$ cat config.mk
export PLATFORM = asap7
export DESIGN_NAME = quad_decoder
export DESIGN_NICKNAME = d
export VERILOG_FILES = /design/src/rtl/quad_pkg.sv /design/src/rtl/quad_debounce.sv /design/src/rtl/quad_decoder.sv
export SDC_FILE = /design/constraint.sdc
export NUM_CORES = 1
export LEC_CHECK = 0
export BUFFER_PORTS_ARGS = -buffer_cell BUFx4_ASAP7_75t_R
export CAP_MARGIN = 20
export CORE_MARGIN = 1
export CORE_UTILIZATION = 60
export CORNER = WC
export DETAILED_ROUTE_END_ITERATION = 10
export PLACE_DENSITY_LB_ADDON = 0.3
export SYNTH_ARGS = -nofsm -noshare
export SYNTH_HDL_FRONTEND = slang
export SYNTH_SLANG_ARGS = --single-unit
$ cat constraint.sdc
# times in ps, capacitances in fF
create_clock -name clk -period 455 [get_ports clk]
set_clock_uncertainty 15 [all_clocks]
set_input_delay 0 -clock clk [delete_from_list [all_inputs] [get_ports clk]]
set_output_delay 0 -clock clk [all_outputs]
set_load 5 [all_outputs]
$ cat src/rtl/quad_pkg.sv
// ---------------------------------------------------------------------------
// quad_pkg -- shared definitions for the quadrature decoder slice.
//   DEB_CNT_W    : width of the per-phase stability counter (DEB_CYCLES <= 255)
//   quad_state_t : decoder FSM states (INIT plus one state per {A,B} pair)
//   pair_state   : maps a filtered {A,B} pair to its FSM state
//   is_fwd/is_rev: classify a single-bit step between two pair states
// ---------------------------------------------------------------------------
package quad_pkg;

    localparam int unsigned DEB_CNT_W = 8;

    typedef enum logic [2:0] {
        INIT,
        S00,
        S01,
        S11,
        S10
    } quad_state_t;

    function automatic quad_state_t pair_state(input logic [1:0] ab);
        case (ab)
            2'b00:   return S00;
            2'b01:   return S01;
            2'b11:   return S11;
            default: return S10;
        endcase
    endfunction

    // Forward order: 00 -> 01 -> 11 -> 10 -> 00
    function automatic logic is_fwd(input quad_state_t from, input quad_state_t to);
        return ((from == S00) && (to == S01)) ||
               ((from == S01) && (to == S11)) ||
               ((from == S11) && (to == S10)) ||
               ((from == S10) && (to == S00));
    endfunction

    // Reverse order: 00 -> 10 -> 11 -> 01 -> 00
    function automatic logic is_rev(input quad_state_t from, input quad_state_t to);
        return ((from == S00) && (to == S10)) ||
               ((from == S10) && (to == S11)) ||
               ((from == S11) && (to == S01)) ||
               ((from == S01) && (to == S00));
    endfunction

endpackage

$ cat src/rtl/quad_debounce.sv
// ---------------------------------------------------------------------------
// quad_debounce -- two-flop synchronizer followed by a stability filter for
// one quadrature phase.
//   clk     : clock, rising edge
//   reset   : synchronous, active-high
//   raw     : asynchronous phase input
//   filt    : filtered phase; follows raw only after DEB_CYCLES stable clocks
//   settled : synchronizer primed since reset and filt agrees with it
// ---------------------------------------------------------------------------
module quad_debounce
    import quad_pkg::*;
#(
    parameter int unsigned DEB_CYCLES = 4
) (
    input  logic clk,
    input  logic reset,
    input  logic raw,
    output logic filt,
    output logic settled
);

    localparam logic [DEB_CNT_W-1:0] LAST = DEB_CNT_W'(DEB_CYCLES - 1);

    logic                 sync1;
    logic                 sync2;
    logic [DEB_CNT_W-1:0] cnt;
    logic [1:0]           fill;

    always_ff @(posedge clk) begin
        if (reset) begin
            sync1 <= 1'b0;
            sync2 <= 1'b0;
            filt  <= 1'b0;
            cnt   <= '0;
            fill  <= '0;
        end else begin
            sync1 <= raw;
            sync2 <= sync1;
            if (fill != 2'd2) begin
                fill <= fill + 2'd1;
            end
            // Any sample matching filt restarts the stability count.
            if (sync2 == filt) begin
                cnt <= '0;
            end else if (cnt == LAST) begin
                filt <= sync2;
                cnt  <= '0;
            end else begin
                cnt <= cnt + 1'b1;
            end
        end
    end

    // The reset-cleared synchronizer looks stable before it has sampled the
    // real input; fill keeps settled low until two samples have passed.
    assign settled = (fill == 2'd2) && (sync2 == filt);

endmodule

$ cat src/rtl/quad_decoder.sv
// ---------------------------------------------------------------------------
// quad_decoder -- debounced quadrature decoder producing count pulses.
//   clk   : clock, rising edge
//   reset : synchronous, active-high
//   a, b  : quadrature phases, asynchronous to clk
//   up    : one-clock pulse per forward step (00->01->11->10->00)
//   down  : one-clock pulse per reverse step (00->10->11->01->00)
//   err   : one-clock pulse when both phases change together
//           (port exists only when QUAD_ERR_EN is defined)
// Latency from a stable raw edge to up/down is 2 + DEB_CYCLES + 1 clocks.
// ---------------------------------------------------------------------------
module quad_decoder
    import quad_pkg::*;
#(
    parameter int unsigned DEB_CYCLES = 4
) (
    input  logic clk,
    input  logic reset,
    input  logic a,
    input  logic b,
    output logic up,
    output logic down
`ifdef QUAD_ERR_EN
    ,
    output logic err
`endif
);

    logic        fa;
    logic        fb;
    logic        sa;
    logic        sb;
    quad_state_t state;
    quad_state_t state_next;
    quad_state_t pair_st;
    logic        up_next;
    logic        down_next;
`ifdef QUAD_ERR_EN
    logic        err_next;
`endif

    quad_debounce #(.DEB_CYCLES(DEB_CYCLES)) u_deb_a (
        .clk     (clk),
        .reset   (reset),
        .raw     (a),
        .filt    (fa),
        .settled (sa)
    );

    quad_debounce #(.DEB_CYCLES(DEB_CYCLES)) u_deb_b (
        .clk     (clk),
        .reset   (reset),
        .raw     (b),
        .filt    (fb),
        .settled (sb)
    );

    always_ff @(posedge clk) begin
        if (reset) begin
            state <= INIT;
            up    <= 1'b0;
            down  <= 1'b0;
`ifdef QUAD_ERR_EN
            err   <= 1'b0;
`endif
        end else begin
            state <= state_next;
            up    <= up_next;
            down  <= down_next;
`ifdef QUAD_ERR_EN
            err   <= err_next;
`endif
        end
    end

    always_comb begin
        state_next = state;
        up_next    = 1'b0;
        down_next  = 1'b0;
`ifdef QUAD_ERR_EN
        err_next   = 1'b0;
`endif
        pair_st    = pair_state({fa, fb});

        case (state)
            // Wait until both filters reflect the real inputs, so a step
            // that was in flight at reset is absorbed rather than decoded.
            INIT: begin
                if (sa && sb) begin
                    state_next = pair_st;
                end
            end
            default: begin
                if (pair_st != state) begin
                    state_next = pair_st;
                    if (is_fwd(state, pair_st)) begin
                        up_next = 1'b1;
                    end else if (is_rev(state, pair_st)) begin
                        down_next = 1'b1;
                    end else begin
`ifdef QUAD_ERR_EN
                        err_next = 1'b1;
`endif
                    end
                end
            end
        endcase
    end

endmodule

Word level (Yosys, flattened, before mapping)
Cells that the tools add are included.

storage, ports and cells
  bits in registers = 31
  memories = 0
  bits in read-only memories = 0
  logic and storage cells = 73
  RAM bits = 0
  input port bits = 4
  output and inout port bits = 2
  latch bits = 0

cells by class
  $add $sub $neg = 4
  equality and inequality tests = 20
  order comparisons = 0
  shift-type cells = 0
  muxes and demuxes = 6
  reductions and logical operators = 27
  multiply operators = 0
  div/mod/pow operators = 0
  bitwise logic cells = 3

operator list
  operator                                             number
  adder 8 x 1 -> 8 bit, second input constant          2
  equality test 8 x 2 -> 1 bit, second input constant  2
  equality test 3 x 2 -> 1 bit, second input constant  4
  logical AND 1 bit                                    11
  2-to-1 mux 3 bit                                     3
  one-hot mux 3 bit (3 select lines)                   1
  OR reduction 3 bit                                   3
  equality test 2 bit, second input constant           3
  equality test 3 x 1 -> 1 bit, second input constant  2
  equality test 3 bit, second input constant           2
  logical OR 1 bit                                     6
  != test 2 bit, second input constant                 3
  AND reduction 2 bit                                  3
  adder 2 x 1 -> 2 bit, second input constant          2
  OR reduction 4 bit                                   1
  logical NOT 3 bit                                    1
  != test 3 bit                                        1
  NOT 1 bit                                            3
  equality test 1 bit                                  2
  equality test 2 x 1 -> 1 bit, second input constant  1
  logical NOT 2 bit                                    1
  2-to-1 mux 1 bit                                     2
  nonzero test 2 bit                                   1

Depth between registers and ports, before layout
Gate-level depths: netlist of the first run.

  depth in word-level cells = 8
  depth in mapped cells = 6
  depth with buffers taken out = 5

Modules after synthesis
A second synthesis of the first run with hierarchy kept.

second synthesis, totals
  cells, all modules = 147
  area, all modules = 20.820 um2

modules (own cells, without submodules)
  module         area an instance (um2)  instances  cells each  sequential area each (um2)
  quad_debounce  7.873                   2          52          3.791
  quad_decoder   5.074                   1          43          1.458

Worst setup path after synthesis of the first run
Ideal clock, no wire load.

  kind = register -> register
  start point = reg u_deb_a.cnt[0]
  end point = reg u_deb_a.cnt[7]
  data required time = 412.3 ps
  path buffers = 0
  stages on the path, launching flop included = 6
  setup time = 27.7 ps
  data arrival time = 360.6 ps
  period minus slack after synthesis = 403.4 ps
  slack = 51.6 ps
  path through = DFFHQNx1 -> OR3x1 -> OR3x1 -> OR3x1 -> XOR2x2 -> AND2x4

on the way
  cells in the longest elaborated chain, start to end = 2
  elaborated cells on any way between the ends = 3
  those cells by class = add/sub: 1; eq/ne: 1; reduce/logical: 1

ends and longest elaborated chain
  what                                                          RTL line             source
  start: declaration                                            quad_debounce.sv:26  logic [DEB_CNT_W-1:0] cnt;
  start signal: assignment                                      quad_debounce.sv:49  cnt <= cnt + 1'b1;
  branches (longest 2 deep; another with adder 8 x 1 -> 8 bit)  --

Several ways; the timed one is not identified.
A chain may end at the register's enable or synchronous reset.

Worst setup path in the final report of the first run
  start point = reg u_deb_a.cnt[2]
  end point = reg u_deb_a.cnt[7]

The elaborated chain is that of the path after synthesis.

==> results.md, run 1 <==
- Final period util: between 80% and 90%
- Multi-input logic area: about 10 µm²
- Final setup TNS: 0 ps
- Fin util: around three quarters
- Clock sink count: 31
- Critical path class: flip-flop to flip-flop
- Clk root buf: BUFx2
- Worst hold path startpoint: reset
- Peak Freq: 2440 MHz
- Share of layout cells above drive strength 1: a little over a third
- Total Routed Length: about 280 µm
- Worst vdd ir: between 0.005 and 0.006 V
- Most common cell in the netlist: DFFHQNx1
- YS warnings: 1
- Post-synth cell types: 20
- Max_slew headroom: between 50 and 60%
- Routed length per instance: between 1 and 1.5 µm
- First-pass GRT wire length: ~480 µm
- Syn Nets: 150
- CTS max path bufs: 2
- Die Y: approximately 8 µm
- Setup WS post-layout: around 46 ps
- Register area: 9.04 µm²
- Worst Hold Class: primary input to flip-flop
- Initial cell density of the core: 62.3%
- DR pass1 iterations: 3
- DR DRC count: 0
- TritonCTS clock tree: done
- Worst Max-Slew Pin Slew: approximately 140 ps
- CTS Buf Count: 5
- Sequential cell area fraction in the yosys report: roughly 44%
- Worst R2R Setup Slack: approximately 46 ps
- Cell accounting for the most synthesized area: DFFHQNx1
- RSZ-0062 raised after global routing: false
- DPL Wire Length: 192 µm
- Synth top area share: between 40% and 50%
- Static leakage: between 300 and 400 nW
- CP startpoint: u_deb_a.cnt[2]
- Post-CTS Setup Bufs: 0
- RR Startpoint: u_deb_a.cnt[2]
- # IOs: 6
- Antenna-violating nets left: 0
- IO Port Bufs: 5
- Synth Register Bits: 31
- Number of fill cells in the layout: 157
- Avg Inst Size Synth: roughly 0.14 µm²
- Total power: ~0.15 mW
- Total number of vias: ~1200
- GPL Wtd Cong: around 0.48
- Status: complete, no violations
- Endpoint class of the critical path: flip-flop
- Startpoint Class: flip-flop
- Final Slew Violations: 0
- Drt via density: around 5.7
- Fin nets: 170
- Core ar.: between 30 and 40 µm²
- Cell area after synthesis: between 20 and 25 µm²
- Setup violations, final: 0
- Die width: 7.83 µm
- PwrDens: 6260 mW/mm²
- Placement Setup Slack: 56.2 ps
- Vias in the first global route: between 1000 and 1500
- CP max FO: 4
- Critical path arrival: 451 ps
- H-tree depth: 2
- Worst Path Required: ~500 ps
- Total grt overflow: 0
- Period minus WS final: roughly 410 ps
- CTS-repair resized insts: 0
- Top post-synthesis cells by count: 31 x DFFHQNx1, 15 x OR3x1, 13 x NOR2x1
- Hold slack: roughly 7 ps
- Max-cap viol count: 0
- Hold Fails Final Rpt: 0
- Largest cells by area after synthesis: DFFHQNx1 44%, OR3x1 6.4%, NOR2x1 5.6%
- Primary FF master, synth: DFFHQNx1
- Total GRT Usage: under 10%
- Post-Synthesis Cells: 146
- Ant diodes: 0
- Share of flip-flops with an asynchronous set or reset: 0%
- 1st-iter DRT viols: 4
- Area Growth Syn to Fin: 18.3%
- CTS clk-pin slew, worst paths: around 53 ps
- FP Rows: 21
- Full die area: just over 60 µm²
- Worst skew pair latency: between 70 and 80 ps
- Largest net degree at the start of global routing: 12
==> routing by layer <==
metal / vias up / track usage (%) / wire, µm
M7: - / 0 / 0
M6: 0 / 0 / 0
M5: 0 / 1.95 / 4
M4: 8 / 2.85 / 14
M3: 23 / 12.4 / 136
M2: 631 / 13.3 / 119
M1: 527 / - / -
==> flip-flops by register name, summed over array words and instances, names as in the netlist <==
| name | cells |
|---|---|
| u_deb_b.sync2 | 1 |
| u_deb_a.cnt | 8 |
| u_deb_b.filt | 1 |
| u_deb_a.filt | 1 |
| u_deb_a.sync1 | 1 |
| u_deb_b.fill | 2 |
| u_deb_b.sync1 | 1 |
| down | 1 |
| u_deb_b.cnt | 8 |
| state | 3 |
| up | 1 |
| u_deb_a.fill | 2 |
| u_deb_a.sync2 | 1 |
==> worst max-delay path, stage by stage, from the launching register on <==
cell and delay, ps:
DFFHQNx1 103, OR3x1 67, OR3x1 66, OR3x1 57, XOR2x2 54, AND2x4 26
==> logic make-up (layout without fill, tap and decap cells) <==
family	after synthesis	after routing	synth area share [%]
flops	31	31	44.3
simple gates	66	66	29.4
xor+xnor	13	13	10.2
buf+inv	15	36	4.36
compound gates	21	21	11.7
==> area by class of cell <==
class	count	share of cell area, %
timing repair buffer	20	6.65
sequential	31	37.5
inverter	8	1.45
tap	42	5.08
clock buffer	8	5.98
multi-input combinational	100	43.4
==> metrics by stage <==
| step | cells | cell area [µm²] |
|---|---|---|
| after floorplan | 146 | 20.4 |
| after global placement | 191 | 22.0 |
| after detailed placement | 191 | 22.0 |
| after CTS | 209 | 24.1 |
| after global routing | 209 | 24.1 |
| final | 209 | 24.1 |
==> cell usage in the layout, fill, tap and decap left out, types with 2 or more instances in the layout <==
master / netlist / final
AND2x2: 10 / 10
AND4x1: 5 / 5
OAI21x1: 7 / 7
OR3x1: 15 / 15
XNOR2x2: 7 / 7
XOR2x2: 6 / 6
AND3x1: 10 / 10
OR2x2: 4 / 4
NAND2x1: 5 / 5
AND2x4: 2 / 2
AOI211x1: 2 / 2
DFFHQNx1: 31 / 31
BUFx2: 5 / 20
AOI21x1: 3 / 3
OA211x2: 3 / 3
INVx1: 8 / 8
OR4x1: 2 / 2
AO21x1: 6 / 6
BUFx24: 0 / 2
BUFx4: 0 / 5
NOR2x1: 13 / 13
==> power breakdown <==
part	total (mW)	switching, mW	internal [mW]
clock	0.0737	0.0233	0.0504
sequential	0.0685	0.00218	0.0662
combinational	0.00890	0.00307	0.00561
total	0.151	0.0285	0.122
==> worst paths after layout <==
path	cells past startpoint	to
min	5	u_deb_a.cnt[1]
max	5	u_deb_a.cnt[7]
min reg2reg	1	u_deb_b.sync2
max reg2reg	5	u_deb_a.cnt[7]
==> what timing repair did <==
action                                 in CTS  in global routing
hold buffers                               10                  0
endpoints found under the hold margin      17                  0
setup endpoints to repair                   0                  0
No activity file was read; power rests on OpenSTA's default activity.
==> run 2: changes to the inputs <==
CORE_UTILIZATION = 64   (was 60)
clock period = 530 ps   (was 455 ps; I/O delays follow)
==> results.md, run 2 (synthesis results as in run 1) <==
- Fin nets: 165 (was 170)
- Peak Freq: 2380 MHz (was 2440 MHz)
- Die Y: 7.65 µm (was 7.83 µm)
- Critical path class: flip-flop to flip-flop (unchanged)
- Placement Setup Slack: 113 ps (was 56.2 ps)
- PwrDens: 4370 mW/mm² (was 6260 mW/mm²)
- Total Routed Length: 266 µm (was 275 µm)
- DR pass1 iterations: 2 (was 3)
- # IOs: 6 (unchanged)
- Full die area: 58.4 µm² (was 61.3 µm²)
- Antenna-violating nets left: 0 (unchanged)
- Worst setup path end: u_deb_a.cnt[7] (unchanged)
- CP max FO: 5 (was 4)
- Worst Hold Class: primary input to flip-flop (unchanged)
- Worst vdd ir: 0.00334 V (was 0.00510 V)
- Most common cell after layout, fill and taps aside: DFFHQNx1 (unchanged)
- CTS Buf Count: 5 (unchanged)
- Total number of vias: 1200 (was 1189)
- Most frequent cells in the layout: 31 x DFFHQNx1, 15 x OR3x1, 15 x BUFx2, 13 x NOR2x1 (was 31 x DFFHQNx1, 20 x BUFx2, 15 x OR3x1, 13 x NOR2x1)
- Static leakage: 301 nW (was 326 nW)
- Largest net degree at the start of global routing: 12 (unchanged)
- Share of layout cells above drive strength 1: 33.5% (was 35.9%)
- CTS max path bufs: 2 (unchanged)
- H-tree depth: 2 (unchanged)
- Drt via density: 5.97 (was 5.69)
- Die width: 7.65 µm (was 7.83 µm)
- First-pass GRT wire length: 481 µm (was 477 µm)
- Worst Path Required: 570 ps (was 497 ps)
- Biggest regs: u_deb_a.cnt x8, u_deb_b.cnt x8, state x3 (unchanged)
- Endpoint class of the critical path: flip-flop (unchanged)
- CTS clk-pin slew, worst paths: 44 ps (was 53 ps)
- Final setup TNS: 0 ps (unchanged)
- IO Port Bufs: 5 (unchanged)
- Area Growth Syn to Fin: 12.5% (was 18.3%)
- Total GRT Usage: 6.53% (was 6.22%)
- GPL Wtd Cong: 0.483 (was 0.484)
- Max_slew headroom: 57.8% (was 57.6%)
- Core ar.: 30.3 µm² (was 32.8 µm²)
- Startpoint Class: flip-flop (unchanged)
- FP Rows: 20 (was 21)
- Status: complete, no violations (unchanged)
- Hold Fails Final Rpt: 0 (unchanged)
- Ant diodes: 0 (unchanged)
- Worst Reg-to-Reg Cells: 5 (unchanged)
- Worst r2r dst: u_deb_a.cnt[7] (unchanged)
- Setup WS post-layout: 109 ps (was 46.0 ps)
- Worst skew pair latency: 75 ps (was 77 ps)
- DR DRC count: 0 (unchanged)
- RSZ-0062 raised after global routing: false (unchanged)
- 1st-iter DRT viols: 15 (was 4)
- Post-CTS Setup Bufs: 0 (unchanged)
- DPL Wire Length: 188 µm (was 192 µm)
- Routed length per instance: 1.32 µm (about the same)
- Worst R2R Setup Slack: 109 ps (was 46 ps)
- Initial cell density of the core: 67.3% (was 62.3%)
- CP startpoint: u_deb_a.cnt[0] (was u_deb_a.cnt[2])
- Clk root buf: BUFx2 (unchanged)
- Clock sink count: 31 (unchanged)
- Period minus WS final: 421 ps (was 409 ps)
- Number of fill cells in the layout: 141 (was 157)
- Max-cap viol count: 0 (unchanged)
- Worst Max-Slew Pin Slew: 135 ps (was 136 ps)
- Total grt overflow: 0 (unchanged)
- TritonCTS clock tree: done (unchanged)
- Final Slew Violations: 0 (unchanged)
- Vias in the first global route: 1158 (was 1153)
- Final period util: 79.4% (was 89.9%)
- Setup violations, final: 0 (unchanged)
- RR Startpoint: u_deb_a.cnt[0] (was u_deb_a.cnt[2])
- Critical path arrival: 461 ps (was 451 ps)
- Hold slack: 10.8 ps (was 6.96 ps)
run 2: what timing repair did:
action / in CTS / in global routing
hold endpoints to repair: 17 / 0
setup endpoints to repair: 0 / 0
resized for setup: 0 / 0
hold buffers: 10 / 0
run 2: how the worst min path moves through the flow:
stage          start             end  slack, ps  cells after the start
3_3_place_gp   reset            down         26                      2
4_1_cts        reset  u_deb_b.cnt[3]          7                      5
3_5_place_dp   reset            down         27                      2
5_1_grt        reset  u_deb_b.cnt[3]          8                      5
6_report       reset  u_deb_b.cnt[3]         11                      5
2_1_floorplan      a   u_deb_a.sync1         -5                      1
run 2: worst max-delay path: stages, from the launching register on:
cell,delay [ps]
DFFHQNx1,112
OR3x1,71
OR3x1,66
OR3x1,57
XOR2x2,54
AND2x4,26
run 2: per-stage QoR:
stage / util [%] / power, mW / cells / instance area [µm²]
floorplan: - / 0.0668 / 146 / 20.4
global placement: 71.0 / 0.0675 / 184 / 21.5
detailed placement: 71.0 / 0.0678 / 184 / 21.5
CTS: 75.7 / 0.101 / 201 / 22.9
global route: 75.7 / 0.103 / 201 / 22.9
finish: 75.7 / 0.100 / 201 / 22.9
run 2: metal layers:
metal  track usage (%)  vias to the layer above  wire [µm]
M1                   -                      516          -
M2                13.3                      628        100
M3                13.2                       45        140
M4                2.90                       11         20
M5                2.60                        0          6
M6                   0                        0          0
M7                   0                        -          0
run 2: power by group:
| part | leakage, nW | switching, mW | total [mW] | internal, mW |
|---|---|---|---|---|
| clock network | 10.8 | 0.0175 | 0.0339 | 0.0163 |
| logic | 210 | 0.00250 | 0.00744 | 0.00472 |
| registers | 80.3 | 0.00194 | 0.0589 | 0.0569 |
| total | 301 | 0.0220 | 0.100 | 0.0780 |
run 2: layout make-up:
class | instances | area [µm²] | share of cell area (%)
inverters | 8 | 0.350 | 1.52
clock buffers | 7 | 0.685 | 2.99
repair buffers | 15 | 1.24 | 5.40
flip-flops and latches | 31 | 9.04 | 39.4
multi-input cells | 100 | 10.5 | 45.6
well taps | 40 | 1.17 | 5.08
==> run 3: changes to the inputs <==
CORE_UTILIZATION = 54   (was 64)
clock period = 387 ps   (was 530 ps; I/O delays follow)
==> results.md, run 3 (synthesis results as in run 1) <==
- Biggest regs: u_deb_a.cnt x8, u_deb_b.cnt x8, state x3 (unchanged)
- Total power: 0.137 mW (was 0.100 mW)
- FP Rows: 22 (was 20)
- 1st-iter DRT viols: 8 (was 15)
- P_sw: 0.0294 mW (was 0.0220 mW)
- Ant diodes: 0 (unchanged)
- Fin util: 66.5% (was 75.7%)
- Top delay family on crit path: flip-flops (was simple AND/OR/NAND/NOR gates)
- Final Slew Violations: 0 (unchanged)
- Worst Max-Slew Pin Slew: 98.1 ps (was 135 ps)
- Share of layout cells above drive strength 1: 39.4% (was 33.5%)
- Core ar.: 36.2 µm² (was 30.3 µm²)
- Clk root buf: BUFx2 (unchanged)
- Largest net degree at the start of global routing: 11 (was 12)
- Routed length per instance: 1.32 µm (about the same)
- Worst Hold Class: primary input to flip-flop (unchanged)
- Startpoint Class: flip-flop (unchanged)
- Comb power frac: 7.7% (was 7.4%)
- Die width: 8.15 µm (was 7.65 µm)
- Worst Path Buf+Inv: 1 (was 0)
- GPL Wtd Cong: 0.467 (was 0.483)
- Drt via density: 5.80 (was 5.97)
- Worst Path Required: 432 ps (was 570 ps)
- DPL Wire Length: 216 µm (was 188 µm)
- Sequential share of power: 58.8% (about the same)
- DR DRC count: 0 (unchanged)
- Period minus WS final: 366 ps (was 421 ps)
- RSZ-0062 raised after global routing: false (unchanged)
- Full die area: 66.3 µm² (was 58.4 µm²)
- Max-cap viol count: 0 (unchanged)
- Clock sink count: 31 (unchanged)
- CP max FO: 10 (was 5)
- Static leakage: 322 nW (was 301 nW)
- Status: complete, no violations (unchanged)
- Hold Fails Final Rpt: 0 (unchanged)
- Critical path arrival: 412 ps (was 461 ps)
- Largest incremental delay on the critical path: 130 ps (was 112 ps)
- Critical-path cell list: INVx1 > AO21x1 > AOI211x1 > NOR2x1 > AO21x1 (was OR3x1 > OR3x1 > OR3x1 > XOR2x2 > AND2x4)
- CTS clk-pin slew, worst paths: 47 ps (was 44 ps)
- Internal power: 0.107 mW (was 0.0780 mW)
- Area Growth Syn to Fin: 18.2% (was 12.5%)
- Total Routed Length: 289 µm (was 266 µm)
- PwrDens: 5670 mW/mm² (was 4370 mW/mm²)
- Total number of vias: 1270 (was 1200)
- Antenna-violating nets left: 0 (unchanged)
- # IOs: 6 (unchanged)
- DR pass1 iterations: 2 (unchanged)
- Worst skew pair latency: 75 ps (about the same)
- Worst vdd ir: 0.00189 V (was 0.00334 V)
- Most frequent cells in the layout: 30 x DFFHQNx1, 29 x BUFx2, 15 x OR3x1, 13 x NOR2x1 (was 31 x DFFHQNx1, 15 x OR3x1, 15 x BUFx2, 13 x NOR2x1)
- Peak Freq: 2730 MHz (was 2380 MHz)
- Initial cell density of the core: 56.3% (was 67.3%)
- Clock group share of total power: 33.5% (was 33.8%)
- H-tree depth: 2 (unchanged)
- Total GRT Usage: 5.99% (was 6.53%)
- Total grt overflow: 0 (unchanged)
- First-pass GRT wire length: 516 µm (was 481 µm)
- Critical path class: flip-flop to flip-flop (unchanged)
- Crit-path most repeated cell: AO21x1 (was OR3x1)
- CTS Buf Count: 5 (unchanged)
- Final period util: 94.7% (was 79.4%)
- Endpoint class of the critical path: flip-flop (unchanged)
- Switching Share: 21.5% (was 21.9%)
- Vias in the first global route: 1273 (was 1158)
- Most common cell after layout, fill and taps aside: DFFHQNx1 (unchanged)
- TritonCTS clock tree: done (unchanged)
- Max_slew headroom: 69.4% (was 57.8%)
- Setup violations, final: 0 (unchanged)
- IO Port Bufs: 5 (unchanged)
- Die Y: 8.15 µm (was 7.65 µm)
- Crit-path slowest cell: DFFHQNx2 (was DFFHQNx1)
- CTS max path bufs: 2 (unchanged)
- Fin nets: 179 (was 165)
run 3: cell types whose count changed in the layout (fill, tap and decap cells not counted), sizes merged:
cell	previous run	this run
BUF	22	36
run 3: repair_timing:
action                                 4_1_cts  5_1_grt
hold buffers                                 9        1
gates resized for setup                      0        1
endpoints found under the hold margin       13        1
setup buffers                                0        0
setup endpoints to repair                    0        3
run 3: area by class of cell:
| cell class | instances | area (µm²) |
|---|---|---|
| Inverter | 8 | 0.350 |
| Tap cell | 44 | 1.28 |
| Clock buffer | 7 | 0.685 |
| Sequential cell | 31 | 9.05 |
| Fill cell | 195 | 12.1 |
| Timing Repair Buffer | 29 | 2.26 |
| Multi-Input combinational cell | 100 | 10.5 |
run 3: power by group through the flow:
stage	clock network, mW	logic [mW]	registers [mW]
6_report	0.0458	0.0105	0.0804
2_1_floorplan	0	0.00801	0.0833
3_3_place_gp	0	0.00917	0.0835
3_5_place_dp	0	0.00925	0.0836
4_1_cts	0.0463	0.0104	0.0804
5_1_grt	0.0485	0.0110	0.0806
run 3: worst reg2reg max path: cells and delay by family, from the launching register on:
| kind | cells | stage delay, ps |
|---|---|---|
| AO/OA/AOI/OAI | 3 | 113 |
| buffers and inverters | 1 | 52 |
| flip-flops | 1 | 130 |
| AND/OR/NAND/NOR | 1 | 42 |
run 3: final timing paths:
kind	from	endpoint	slack, ps	cells after the start
setup / recovery	u_deb_a.filt	state[0]	21	5
hold / removal	reset	u_deb_b.cnt[1]	14	5
setup reg to reg	u_deb_a.filt	state[0]	21	5
hold reg to reg	u_deb_b.sync1	u_deb_b.sync2	48	1
run 3: metal layers:
metal | track usage, % | vias up | routed length [µm]
M2 | 12.3 | 679 | 114
M5 | 1.95 | 0 | 5
M3 | 12.4 | 39 | 150
M7 | 0 | - | 0
M6 | 0 | 0 | 0
M4 | 2.54 | 8 | 18
M1 | - | 544 | -
run 3: through the flow:
stage / hold slack [ps] / setup WS, ps / instances / instance area (µm²) / setup TNS, ps
after global routing: 11.8 / 8.39 / 219 / 24.1 / 0
after CTS: 0.299 / 7.03 / 218 / 24.0 / 0
after floorplan: -5.37 / -13.5 / 146 / 20.4 / -27.0
final: 13.7 / 20.5 / 219 / 24.1 / 0
after global placement: 28.6 / 23.5 / 202 / 22.7 / 0
after detailed placement: 28.5 / 13.6 / 202 / 22.7 / 0
